## config.mk

```make
export PLATFORM = ihp-sg13g2
export DESIGN_NAME = mem_arbiter
export DESIGN_NICKNAME = d
export VERILOG_FILES = /design/src/rtl/mem_arbiter_pkg.sv /design/src/rtl/dff.sv /design/src/rtl/mem_arb_pick.sv /design/src/rtl/mem_arbiter.sv
export SDC_FILE = /design/constraint.sdc
export NUM_CORES = 1
export LEC_CHECK = 0
export BUFFER_PORTS_ARGS = -buffer_cell sg13g2_buf_4
export CAP_MARGIN = 0
export CORE_AREA = 22 22 85 88
export CTS_BUF_LIST = sg13g2_buf_2
export DETAILED_ROUTE_END_ITERATION = 16
export DIE_AREA = 0 0 107 110
export PLACE_DENSITY = 0.7
export RECOVER_POWER = 25
export SLEW_MARGIN = 20
export SYNTH_ARGS = -nofsm -noshare
export SYNTH_HDL_FRONTEND = slang
export SYNTH_SLANG_ARGS = --single-unit
```

## constraint.sdc

```tcl
create_clock -name clk -period 0.8 [get_ports clk]
set_input_delay 0.04 -clock clk [delete_from_list [all_inputs] [get_ports clk]]
set_output_delay 0.04 -clock clk [all_outputs]
set_load 0.01 [all_outputs]
```

## src/rtl/mem_arbiter_pkg.sv

```systemverilog
// Shared definitions for the two-requester memory arbiter:
// FSM state encodings, requester IDs and the address/data width.
package mem_arbiter_pkg;

    localparam int DATA_W = 16;
    localparam int ADDR_W = DATA_W;

    typedef enum logic [1:0] {
        ST_IDLE  = 2'd0,
        ST_OWN0  = 2'd1,
        ST_OWN1  = 2'd2,
        ST_DRAIN = 2'd3
    } state_t;

    localparam logic REQ_ID0 = 1'b0;
    localparam logic REQ_ID1 = 1'b1;

endpackage

```

## src/rtl/dff.sv

```systemverilog
// Team register cell: W-bit D flip-flop with synchronous active-high reset.
module dff #(
    parameter int           W       = 1,
    parameter logic [W-1:0] RST_VAL = '0
) (
    input  logic         clk,
    input  logic         rst,
    input  logic [W-1:0] d,
    output logic [W-1:0] q
);

    // Capture d every edge; reset forces RST_VAL.
    always_ff @(posedge clk) begin
        if (rst) q <= RST_VAL;
        else     q <= d;
    end

endmodule

```

## src/rtl/mem_arb_pick.sv

```systemverilog
// Combinational winner selection between two requesters.
// On a tie the requester that did not own last (per last_gnt) wins;
// with last_gnt tied low this degenerates to fixed priority for requester 1.
module mem_arb_pick
    import mem_arbiter_pkg::*;
(
    input  logic req0,
    input  logic req1,
    input  logic last_gnt,
    output logic winner
);

    // Lone requester wins outright; a tie goes to the one not in last_gnt.
    always_comb begin
        winner = REQ_ID0;
        if (req0 && req1) winner = (last_gnt == REQ_ID1) ? REQ_ID0 : REQ_ID1;
        else if (req1)    winner = REQ_ID1;
    end

endmodule

```

## src/rtl/mem_arbiter.sv

```systemverilog
// Two-requester memory arbiter (instruction side = 0, data side = 1).
// Ownership is held for a whole burst; release passes through DRAIN,
// which waits for all memory banks to go idle before a new grant.
// Build option: define MEM_ARB_RR_EN for round-robin tie breaking;
// otherwise requester 1 wins every tie.
module mem_arbiter
    import mem_arbiter_pkg::*;
(
    input  logic              clk,
    input  logic              rst,
    input  logic              req0,
    input  logic              rd0,
    input  logic              wr0,
    input  logic [ADDR_W-1:0] addr0,
    input  logic [DATA_W-1:0] wdata0,
    input  logic              req1,
    input  logic              rd1,
    input  logic              wr1,
    input  logic [ADDR_W-1:0] addr1,
    input  logic [DATA_W-1:0] wdata1,
    input  logic [3:0]        busy,
    output logic              mem_rd,
    output logic              mem_wr,
    output logic [ADDR_W-1:0] mem_addr,
    output logic [DATA_W-1:0] mem_wdata,
    output logic              gnt0,
    output logic              gnt1,
    output logic              stall0,
    output logic              stall1
);

    logic [1:0] state_raw;
    state_t     state_q;
    state_t     state_d;
    logic       winner;
    logic       last_gnt;

    // State register.
    dff #(.W(2), .RST_VAL(2'(ST_IDLE))) u_state_reg (
        .clk (clk),
        .rst (rst),
        .d   (state_d),
        .q   (state_raw)
    );

    assign state_q = state_t'(state_raw);

`ifdef MEM_ARB_RR_EN
    logic last_gnt_d;

    // Remember the owner each time a grant is issued out of IDLE.
    always_comb begin
        last_gnt_d = last_gnt;
        if (state_q == ST_IDLE && (req0 || req1)) last_gnt_d = winner;
    end

    dff #(.W(1), .RST_VAL(1'b0)) u_last_gnt_reg (
        .clk (clk),
        .rst (rst),
        .d   (last_gnt_d),
        .q   (last_gnt)
    );
`else
    assign last_gnt = 1'b0;
`endif

    mem_arb_pick u_pick (
        .req0     (req0),
        .req1     (req1),
        .last_gnt (last_gnt),
        .winner   (winner)
    );

    // Next-state: grant from IDLE, hold while owner requests, drain until banks idle.
    always_comb begin
        state_d = state_q;
        case (state_q)
            ST_IDLE:  if (req0 || req1) state_d = (winner == REQ_ID1) ? ST_OWN1 : ST_OWN0;
            ST_OWN0:  if (!req0) state_d = ST_DRAIN;
            ST_OWN1:  if (!req1) state_d = ST_DRAIN;
            ST_DRAIN: if (busy == 4'b0000) state_d = ST_IDLE;
            default:  state_d = ST_IDLE;
        endcase
    end

    // Outputs: owner's request is routed to memory; write wins over read;
    // strobes are gated by the owner's req so a releasing owner issues nothing.
    always_comb begin
        gnt0      = 1'b0;
        gnt1      = 1'b0;
        mem_rd    = 1'b0;
        mem_wr    = 1'b0;
        mem_addr  = '0;
        mem_wdata = '0;
        case (state_q)
            ST_OWN0: begin
                gnt0      = 1'b1;
                mem_addr  = addr0;
                mem_wdata = wdata0;
                mem_wr    = wr0 & req0;
                mem_rd    = rd0 & ~wr0 & req0;
            end
            ST_OWN1: begin
                gnt1      = 1'b1;
                mem_addr  = addr1;
                mem_wdata = wdata1;
                mem_wr    = wr1 & req1;
                mem_rd    = rd1 & ~wr1 & req1;
            end
            default: ;
        endcase
        stall0 = req0 & ~gnt0;
        stall1 = req1 & ~gnt1;
    end

endmodule

```

# == Word level (Yosys, flattened, before mapping) ==
# Index checks and enable logic that the tools add are counted.
# totals
word_cells,39
reg_bits,2
output_inout_bits,38
# op_classes
bitwise_logic,12
muxes,14
reduce_logical,5
eq_ne,7
# op_table
cell,n
$pmux 16 s2,2
$mux 2,5
$and 1x1->1,8
$ne 2x2->1 const B,4
$pmux 2 s4,1
$eq 2x2->1 const B,2
$logic_not 4->1,1
$mux 1,4
$not 1->1,4
$pmux 1 s2,2
$reduce_and 4->1,1
$eq 2x1->1 const B,1
$logic_not 2->1,1
$logic_and 1x1->1,1
$logic_or 1x1->1,1

# == Depth between registers and ports, before layout ==
# Gate-level depths: netlist of run 1.
# depth
ltp_word,5
depth_mapped,5
depth_no_buf,3

# == Hierarchy ==
# From an unflattened synthesis of run 1, not the netlist that was laid out.
# unflattened
hier_cells,103
hier_area_um2,1071.1
# modules_own_cells
mod,seq_area_each_um2,n_inst,area_per_inst_um2,cells_per_inst
mem_arbiter,0.0,1,925.9,96
dff,98.0,1,123.4,5
mem_arb_pick,0.0,1,21.8,2

# == Least setup slack after synthesis of run 1 ==
# Ideal clock, no wire load.
# synth_timing
kind,flip-flop to output port
startpoint,register u_state_reg.q[0]
endpoint,output mem_addr[10]
path_stages_with_launch,6
t_arrival_ns,0.632
required_ns,0.760
path_slack_ns,0.128
cell_sequence,dfrbpq_1 -> nor2b_2 -> buf_8 -> buf_16 -> a22oi_1 -> inv_1
# synth_between
elab_chain_cells,2
word_cells_on_any_way,3
cone_classes,eq/ne (2); mux (1)
# synth_rtl
item,line_no,source
start: declaration,dff.sv:9,output logic [W-1:0] q
start signal: assignment,dff.sv:14,if (rst) q <= RST_VAL;
start signal: assignment,dff.sv:15,else q <= d;
$eq 2x2->1 / $eq 2x1->1 (equally long branches),mem_arbiter.sv:95,case (state_q)
$pmux 16 s2 (*),mem_arbiter.sv:95,
end: declaration,mem_arbiter.sv:24,"output logic [ADDR_W-1:0] mem_addr,"
# Every way passes the cells marked *; elsewhere a longest branch is shown, timed or not.

# == Worst setup path in the final report of run 1 ==
# Same ends and word-level chain as after synthesis.

==> results of run 1 <==
==> final cells by class <==
cell class              instances  area [um2]  share of cell area, %
inverters                      35         191                   6.34
multi-input cells              52         537                   17.9
tie cells                       2        14.5                  0.483
clock buffers                   3        27.2                  0.905
flip-flops and latches          2         102                   3.38
repair buffers                131        2140                   71.0
==> through the flow <==
step | hold WS (ns) | instance area (um2) | TNS, ns | worst slack [ns]
final | 0.106 | 3010 | -3.71 | -0.142
after global routing | 0.118 | 3010 | -6.00 | -0.191
after CTS | 0.104 | 2930 | -3.74 | -0.131
after detailed placement | 0.247 | 2690 | -0.241 | -0.0533
after global placement | 0.247 | 2690 | 0 | 0.00616
after floorplan | 0.153 | 1090 | 0 | 0.128
==> cell usage after synthesis <==
cell and count:
nor2b_2 2, buf_16 3, nand4_1 2, tiehi 1, nor2b_1 3, or2_2 1, buf_8 5, and2_1 2
nand2_1 3, a21oi_1 2, dfrbpq_1 2, nor4_1 1, nand3_1 2, o21ai_1 1, nor2_1 1, a22oi_1 32
inv_1 35
==> worst max-delay path, stage by stage, from the launching register on <==
cell      delay, ns
dfrbpq_2       0.19
nor2b_2        0.16
buf_8          0.12
buf_2          0.08
a22oi_1        0.07
inv_1          0.04
buf_4          0.09
==> repair_timing <==
item,in CTS,in global routing
resized for setup,25,7
setup buffers,1,2
setup endpoints to repair,38,38
pin swaps,21,5
cloned,0,0
hold buffers,0,0
==> logic make-up (layout without fill, tap and decap cells) <==
logic type	count (synthesis)	count (layout)	share of synthesized area (%)
buffers and inverters	43	169	40.9
AO/OA/AOI/OAI	35	35	34.5
AND/OR/NAND/NOR	17	17	14.9
flip-flops	2	2	9.03
other	1	2	0.669
==> metal layers <==
metal | share of wire, % | wire length, um | GRT usage [%] | up-vias
Metal2 | 51 | 3380 | 18.9 | 502
Metal3 | 48 | 3210 | 12.1 | 14
Metal1 | - | - | - | 581
Metal4 | 1.4 | 92 | 0 | 0
Metal5 | 0 | 0 | 0 | -
==> power by group through the flow <==
| stage | sequential, mW | combinational (mW) | clock, mW |
|---|---|---|---|
| 3_5_place_dp | 0.150 | 0.702 | 0 |
| 5_1_grt | 0.153 | 0.893 | 0.120 |
| 6_report | 0.152 | 0.846 | 0.111 |
| 4_1_cts | 0.152 | 0.811 | 0.114 |
| 3_3_place_gp | 0.149 | 0.690 | 0 |
| 2_1_floorplan | 0.151 | 0.275 | 0 |
==> path summary, 6_finish.rpt <==
path	endpoint	slack, ns	cells after the start
setup / recovery	mem_addr[10]	-0.14	6
hold / removal	u_state_reg.q[0]$_SDFFE_PP0P_	0.11	3
setup reg to reg	u_state_reg.q[1]$_SDFFE_PP0P_	0.11	4
hold reg to reg	u_state_reg.q[1]$_SDFFE_PP0P_	0.39	3
==> results.py, run 1 <==
metrics = {
    "run_status": {
        "status": "complete, but fails checks",
        "violations": "negative setup slack",
    },
    "logic_synthesis": {
        "ys_seq_area_share_pct": 9.03,
        "yosysTopAreaCell": "a22oi_1",
        "synth.area.top_cells": "a22oi_1 (32%), inv_1 (18%), buf_16 (13%)",
        "syn_area_um2": 1090,
        "yosysTopAreaCellShare_pct": 32.0,
        "avgSynthCellArea_um2": 11.1,
        "ys_types": 17,
        "synthCells": 98,
        "yosys_warnings": 1,
        "ys_area_um2": 1090,
        "ys_ff_latch": 2,
    },
    "power_and_ir_drop": {
        "p_per_area_nw_per_um2": 369,
        "clkPwrFrac_pct": 10.0,
        "cellLeakagePower_nw": 110,
        "power.total_mw": 1.11,
        "irDropWorstVdd_mv": 4.14,
        "power_frac_comb_pct": 76.3,
        "swShare_pct": 29.6,
        "p_int_mw": 0.781,
        "p_seq_share_pct": 13.7,
        "switching_power_mw": 0.328,
    },
    "routing": {
        "drtAntennaViolNets": 0,
        "wl_um": 6680,
        "drtIter0Drc": 46,
        "dr.pass1.iters": 4,
        "via_per_inst": 4.88,
        "avgRoutedWirePerCell_um": 29.7,
        "num_vias": 1097,
        "route.detailed.drc": 0,
    },
    "floorplan": {
        "die_area_um2": 11800,
        "core_region_area_um2": 4040,
        "ios": 114,
        "n_tap_cell": 0,
        "rows": 17,
        "die_w_um": 107,
        "initial_core_util_pct": 26.9,
        "die_y_um": 110,
    },
    "layout": {
        "top_register": "u_state_reg.q",
        "layoutNonFillerInstCount": 225,
        "n_fill_cell": 191,
        "n_antenna_cell": 0,
        "utilization_pct": 74.4,
        "nets": 303,
        "drive_above_1_share_pct": 60.4,
        "layout_commonest_cell": "buf_4",
        "reg.largest.list": "u_state_reg.q: 2 flops",
        "layout_common_cells": "buf_4 (95), inv_1 (35), a22oi_1 (32)",
        "syn2layout_area_growth_pct": 177,
        "largest_reg_flops": 2,
    },
    "timing": {
        "slew_headroom_pct": 94.7,
        "drv_fanout": 0,
        "period_share_pct": 118,
        "hold_violations": 0,
        "tightest_slew_ns": 0.132,
        "slew_violations": 0,
        "period_needed_ns": 0.942,
        "rsz0062_at_grt": "yes",
        "setup_viol": 38,
        "fmax_ghz": 1.06,
        "setup_ws_ns": -0.142,
        "fin_worst_skew_ns": 0.00317,
    },
    "setup_path": {
        "crit_path_start_kind": "register",
        "startpoint": "u_state_reg.q[0]$_SDFFE_PP0P_",
        "worstPathArrival_ns": 0.90,
        "crit_type": "register to primary output",
        "cp_max_fo": 8,
        "crit_required_ns": 0.76,
        "end_kind": "primary output",
        "rr_startpoint": "u_state_reg.q[0]$_SDFFE_PP0P_",
    },
    "clock_network": {
        "cts_num_sinks": 2,
        "cts_made_buffers": 3,
        "cts.reportedPaths.clkPinSlew_ns": 0.02,
        "cts_tree": "done",
        "htree_levels": 1,
        "root_buffer": "buf_2",
        "clock_latency_ns": 0.13,
        "cts.path.max_buffers": 2,
    },
    "placement": {
        "dp_hpwl_um": 5940,
        "place.gp.congestion": 0.602,
        "dp.cells": 219,
        "port_buffers": 113,
    },
    "grt": {
        "grt_pass1_wl_um": 9090,
        "antenna_found_initial": 0,
        "grt.total_usage_pct": 7.58,
        "grt_max_degree": 9,
        "grt_pass1_vias": 1075,
        "globalRoute.totalOverflow": 0,
    },
    "min_path": {
        "min_path_type": "input pin to register",
        "hold_start": "rst",
    },
    "job": {
        "cap_violations": 0,
    },
}
Power figures use the tool's default switching activity.
==> run 2: changes to the inputs <==
- ABC_AREA: unset -> 1
- PLACE_DENSITY: 0.7 -> 0.74
==> run 2 against run 1 <==
Against the previous run:
- the run still ends with negative setup slack unresolved
- clock skew up 0.0014 ns
- critical path depth unchanged
- via count up 18%
- core utilization up 8.1 points
- maximum frequency up 0.45%
- non-clock buffer count up 12
- sequential share of layout area down 0.33 points
- critical endpoint is now mem_addr[8]
- largest power group unchanged
==> results.py, run 2 <==
metrics = {
    "setup_path": {
        "crit_top_cell": "buf_8",
        "cp_max_fo": 8,
        "crit_slowest_cell": "dfrbpq_2",
        "crit_type": "register to primary output",
        "crit_path_cell_trace": "inv_4 > nand2_2 > buf_8 > buf_8 > o21ai_1 > buf_4",
        "cpPeakStageDelay_ns": 0.20,
        "worstPathArrival_ns": 0.90,
        "crit_required_ns": 0.76,
        "crit_path_start_kind": "register",
        "end_kind": "primary output",
    },
    "timing": {
        "drv_fanout": 0,
        "period_share_pct": 117,
        "setup_ws_ns": -0.137,
        "tightest_slew_ns": 0.105,
        "fmax_ghz": 1.07,
        "fin_worst_skew_ns": 0.00456,
        "hold_violations": 0,
        "rsz0062_at_grt": "yes",
        "setup_viol": 38,
        "period_needed_ns": 0.937,
        "slew_headroom_pct": 95.8,
        "slew_violations": 0,
    },
    "min_path": {
        "min_path_type": "input pin to register",
    },
    "clock_network": {
        "cts.reportedPaths.clkPinSlew_ns": 0.03,
        "cts_made_buffers": 3,
        "clock_latency_ns": 0.14,
        "cts_tree": "done",
        "cts.path.max_buffers": 2,
        "hold_buffers": 0,
        "cts_num_sinks": 2,
        "htree_levels": 1,
        "root_buffer": "buf_2",
    },
    "layout": {
        "n_fill_cell": 184,
        "reg.largest.list": "u_state_reg.q: 2 flops",
        "layout_common_cells": "buf_4 (114), inv_1 (39), nand2_1 (37)",
        "syn2layout_area_growth_pct": 177,
        "nets": 367,
        "n_antenna_cell": 0,
        "layout_commonest_cell": "buf_4",
        "largest_reg_flops": 2,
        "top_register": "u_state_reg.q",
        "drive_above_1_share_pct": 51.9,
        "layoutNonFillerInstCount": 289,
    },
    "routing": {
        "drtIter0Drc": 65,
        "drtAntennaViolNets": 0,
        "route.detailed.drc": 0,
        "dr.pass1.iters": 4,
        "via_per_inst": 4.47,
        "num_vias": 1291,
        "wl_um": 6720,
        "avgRoutedWirePerCell_um": 23.2,
    },
    "power_and_ir_drop": {
        "clkPwrFrac_pct": 3.2,
        "p_int_mw": 2.24,
        "swShare_pct": 39.0,
        "irDropWorstVdd_mv": 20.8,
        "cellLeakagePower_nw": 86.1,
        "p_per_area_nw_per_um2": 1100,
        "power_frac_comb_pct": 90.1,
        "switching_power_mw": 1.43,
        "p_seq_share_pct": 6.7,
    },
    "logic_synthesis": {
        "ys_ff_latch": 2,
        "synthMuxAreaShare_pct": 0,
        "synthMostInstantiatedCell": "nand2_1",
        "ys_seq_area_share_pct": 8.14,
        "yosys_warnings": 1,
        "netlist_top_cells_count": "nand2_1 (40), inv_1 (39), o21ai_1 (35), nor2_1 (9), buf_2 (6)",
        "synth_compound_area_share_pct": 27.1,
        "syn_area_um2": 1200,
        "yosysTopAreaCell": "o21ai_1",
        "synthXorXnorAreaFrac_pct": 0,
        "synthCells": 148,
        "synth_ff_type": "dfrbpq_1",
        "avgSynthCellArea_um2": 8.13,
        "yosysTopAreaCellShare_pct": 26.4,
        "synth_comb_area_leader": "simple AND/OR/NAND/NOR gates",
        "synth.area.top_cells": "o21ai_1 (26%), nand2_1 (24%), inv_1 (18%)",
        "synthSimpleGateAreaFrac_pct": 39.5,
        "ys_types": 16,
    },
    "grt": {
        "grt_pass1_vias": 1265,
        "grt.total_usage_pct": 7.69,
        "antenna_found_initial": 0,
        "grt_pass1_wl_um": 9350,
        "grt_max_degree": 9,
        "globalRoute.totalOverflow": 0,
    },
    "placement": {
        "place.gp.congestion": 0.613,
        "port_buffers": 113,
        "pre_cts_slack_ns": -0.0385,
        "dp_hpwl_um": 5760,
        "dp.cells": 272,
    },
    "floorplan": {
        "die_area_um2": 11800,
        "core_region_area_um2": 4040,
        "die_y_um": 110,
        "die_w_um": 107,
        "ios": 114,
        "rows": 17,
        "initial_core_util_pct": 29.8,
        "n_tap_cell": 0,
    },
    "run_status": {
        "violations": "negative setup slack",
        "status": "complete, but fails checks",
    },
    "job": {
        "cap_violations": 0,
    },
}
run 2: worst max-delay path, delay by kind of cell (launching register included):
kind                   cells  cell delay [ns]
AOI/OAI and AO/OA          1             0.11
and+or+nand+nor            1             0.10
DFF                        1             0.20
buffers and inverters      4             0.35
run 2: power groups by stage:
stage / Combinational [mW] / Sequential, mW / Clock (mW)
after detailed placement: 2.74 / 0.243 / 0
after global routing: 3.56 / 0.251 / 0.129
final: 3.31 / 0.245 / 0.118
after global placement: 2.72 / 0.240 / 0
after floorplan: 1.02 / 0.240 / 0
after CTS: 3.06 / 0.244 / 0.119
run 2: logic make-up after synthesis:
kind of cell	after synthesis
compound gates	36
buf+inv	48
flops	2
other cells	1
simple gates	61
run 2: per-stage QoR:
stage          power, mW  hold WS, ns  instance area (um2)  util [%]  setup TNS, ns
6_report            3.67        0.141                 3330      82.5          -3.79
4_1_cts             3.42        0.113                 3200      79.3          -3.31
3_5_place_dp        2.98        0.259                 3020      74.6         -0.285
3_3_place_gp        2.96        0.254                 3020      74.6        -0.0235
5_1_grt             3.94        0.144                 3330      82.5          -6.24
2_1_floorplan       1.26        0.157                 1210         -              0
run 2: layout make-up:
class,instances,area (um2),area share (%)
clock buffers,3,27.2,0.817
inverters,42,245,7.35
multi-input cells,97,824,24.7
tie cells,2,14.5,0.435
flip-flops and latches,2,102,3.05
repair buffers,143,2120,63.6
run 2: per-layer routing:
metal   vias up  global-route usage [%]  wire length (um)  part of all wire (%)
Metal1      722                       -                 -                     -
Metal2      536                    18.4              3330                    50
Metal3       33                    12.9              3180                    47
Metal4        0                       0               212                   3.2
Metal5        -                       0                 0                     0
run 2: final timing paths:
check | from | end | slack (ns) | cells past startpoint
max | u_state_reg.q[1]$_SDFFE_PP0P_ | mem_addr[8] | -0.14 | 6
min | rst | u_state_reg.q[0]$_SDFFE_PP0P_ | 0.14 | 4
max reg2reg | u_state_reg.q[1]$_SDFFE_PP0P_ | u_state_reg.q[1]$_SDFFE_PP0P_ | -0.13 | 9
min reg2reg | u_state_reg.q[1]$_SDFFE_PP0P_ | u_state_reg.q[0]$_SDFFE_PP0P_ | 0.48 | 4
run 2: what timing repair did:
item / in CTS / in global routing
setup buffers: 10 / 4
endpoints found under the setup margin: 36 / 39
resized for setup: 13 / 17
pin swaps: 2 / 4
cloned: 0 / 0
==> run 3: changes to the inputs <==
- GPL_TIMING_DRIVEN: unset -> 0
- SETUP_SLACK_MARGIN: unset -> 0.5
==> run 3 against run 2 <==
Against the previous run:
- final cell count decreased by 1.0%
- power is 7.4% higher
- critical path depth rose by 1
- highest routed layer unchanged
- maximum frequency fell by 2.2%
- register-to-register slack hardly changed
- core utilization increased by 2.7 points
- the run still ends with negative setup slack unresolved
- clock power shrank 9%
==> results.py, run 3 (synthesized netlist as in run 2, its figures left out) <==
metrics = {
    "run_status": {
        "status": "complete, but fails checks",
        "violations": "negative setup slack",
    },
    "grt": {
        "grt_max_degree": 9,
        "grt.total_usage_pct": 8.01,
        "grtUsagemetal4_pct": 0,
        "metal3_usage_pct": 12.5,
        "grt-busiest-layer": "Metal2",
        "antenna_found_initial": 0,
        "grt_pass1_wl_um": 9830,
        "globalRoutemetal2Util_pct": 20.3,
        "globalRoute.totalOverflow": 0,
        "grt_pass1_vias": 1290,
    },
    "placement": {
        "dp_hpwl_um": 5990,
        "pre_cts_slack_ns": -0.311,
        "port_buffers": 113,
        "place.gp.congestion": 0.617,
        "dp.cells": 269,
        "place_area_um2": 2910,
    },
    "clock_network": {
        "htree_levels": 1,
        "cts_made_buffers": 3,
        "cts.path.max_buffers": 2,
        "cts_tree": "done",
        "root_buffer": "buf_2",
        "clock_latency_ns": 0.13,
        "cts.reportedPaths.clkPinSlew_ns": 0.02,
        "cts_num_sinks": 2,
    },
    "timing": {
        "slew_headroom_pct": 95.3,
        "drv_fanout": 0,
        "period_share_pct": 120,
        "tns_ns": -4.62,
        "setup_viol": 38,
        "period_needed_ns": 0.959,
        "setup_ws_ns": -0.159,
        "hold_violations": 0,
        "slew_violations": 0,
        "rsz0062_at_grt": "yes",
        "fin_worst_skew_ns": 0.000513,
        "fin_hold_ws_ns": 0.114,
        "tightest_slew_ns": 0.118,
        "fmax_ghz": 1.04,
    },
    "floorplan": {
        "initial_core_util_pct": 29.8,
        "n_tap_cell": 0,
        "ios": 114,
        "core_region_area_um2": 4040,
        "rows": 17,
        "die_area_um2": 11800,
        "die_y_um": 110,
        "die_w_um": 107,
    },
    "layout": {
        "top_register": "u_state_reg.q",
        "layout_commonest_cell": "buf_4",
        "n_antenna_cell": 0,
        "nets": 364,
        "final_area_um2": 3440,
        "drive_above_1_share_pct": 58.4,
        "layoutNonFillerInstCount": 286,
        "layout_common_cells": "buf_4 (112), inv_1 (37), o21ai_1 (35)",
        "largest_reg_flops": 2,
        "syn2layout_area_growth_pct": 186,
        "reg.largest.list": "u_state_reg.q: 2 flops",
    },
    "setup_path": {
        "end_kind": "primary output",
        "cp_max_fo": 4,
        "worstPathArrival_ns": 0.92,
        "crit_path_cell_trace": "inv_2 > nand2_2 > buf_1 > nor2b_2 > nand2_1 > o21ai_1 > buf_4",
        "crit_type": "register to primary output",
        "cpPeakStageDelay_ns": 0.20,
        "crit_path_start_kind": "register",
        "crit_slowest_cell": "dfrbpq_2",
        "crit_required_ns": 0.76,
        "r2r.worst_path.cells": 9,
    },
    "min_path": {
        "hold_depth": 4,
        "min_path_type": "input pin to register",
    },
    "routing": {
        "drtAntennaViolNets": 0,
        "dr.pass1.iters": 4,
        "metal3_length_um": 3090,
        "drtIter0Drc": 35,
        "num_vias": 1310,
        "route.detailed.drc": 0,
        "route.metal4.wl_um": 42,
        "via_per_inst": 4.58,
        "wl_metal2_um": 3970,
        "wl_um": 7100,
        "avgRoutedWirePerCell_um": 24.8,
    },
    "power_and_ir_drop": {
        "cellLeakagePower_nw": 84.8,
        "power_frac_comb_pct": 90.9,
        "irDropWorstVdd_mv": 5.72,
        "switching_power_mw": 1.54,
        "p_seq_share_pct": 6.4,
        "clkPwrFrac_pct": 2.7,
        "p_per_area_nw_per_um2": 1150,
        "p_int_mw": 2.40,
        "swShare_pct": 39.2,
    },
    "job": {
        "cap_violations": 0,
    },
}
==> run 3: changes by cell type in the layout (fill, tap and decap cells not counted) <==
cell     before  now
buf_2         6    8
buf_16        1    6
buf_1        12   11
buf_4       114  112
nor2_2        5    4
inv_2         0    2
nand2_1      37   19
nand2_2       5   23
nor2_1        6    7
inv_1        39   37
buf_8        13    6
==> run 3: metal layers <==
metal   vias to the layer above  part of all wire, %
Metal2                      585                   56
Metal4                        0                 0.59
Metal3                       10                   44
Metal1                      715                    -
Metal5                        -                    0
==> run 3: final timing paths <==
check                                     start                             to  slack (ns)
setup reg to reg  u_state_reg.q[1]$_SDFFE_PP0P_  u_state_reg.q[1]$_SDFFE_PP0P_       -0.13
setup / recovery  u_state_reg.q[0]$_SDFFE_PP0P_                         mem_rd       -0.16
hold reg to reg   u_state_reg.q[1]$_SDFFE_PP0P_  u_state_reg.q[1]$_SDFFE_PP0P_        0.48
hold / removal                              rst  u_state_reg.q[1]$_SDFFE_PP0P_        0.11
==> run 3: what timing repair did <==
action	CTS	global route
endpoints found under the setup margin	40	40
pin swaps	4	3
hold buffers	0	0
resized for setup	47	12
cloned	0	0
setup buffers	11	3
==> run 3: final cells by class <==
cell class,count,area [um2]
tie,2,14.5
clock buffer,3,27.2
sequential,2,102
timing repair buffer,134,2020
fill,166,599
inverter,42,249
buffer,6,142
multi-input combinational,97,885
==> run 3: power by group through the flow <==
stage	Sequential [mW]	Clock (mW)	Combinational, mW
after global routing	0.259	0.120	3.79
after detailed placement	0.258	0	2.51
final	0.254	0.107	3.59
after floorplan	0.249	0	1.04
after CTS	0.252	0.111	3.40
after global placement	0.260	0	2.42
==> run 3: metrics by stage <==
| step | util (%) | power (mW) |
|---|---|---|
| after floorplan | - | 1.28 |
| final | 85.2 | 3.95 |
| after global placement | 70.8 | 2.68 |
| after global routing | 85.2 | 4.17 |
| after detailed placement | 72.0 | 2.76 |
| after CTS | 82.9 | 3.77 |
==> run 3: worst max-delay path: cells and delay by family, from the launching register on <==
| family | cells | cell delay (ns) |
|---|---|---|
| AO/OA/AOI/OAI | 1 | 0.10 |
| buffers and inverters | 3 | 0.25 |
| flip-flops | 1 | 0.20 |
| AND/OR/NAND/NOR | 3 | 0.25 |
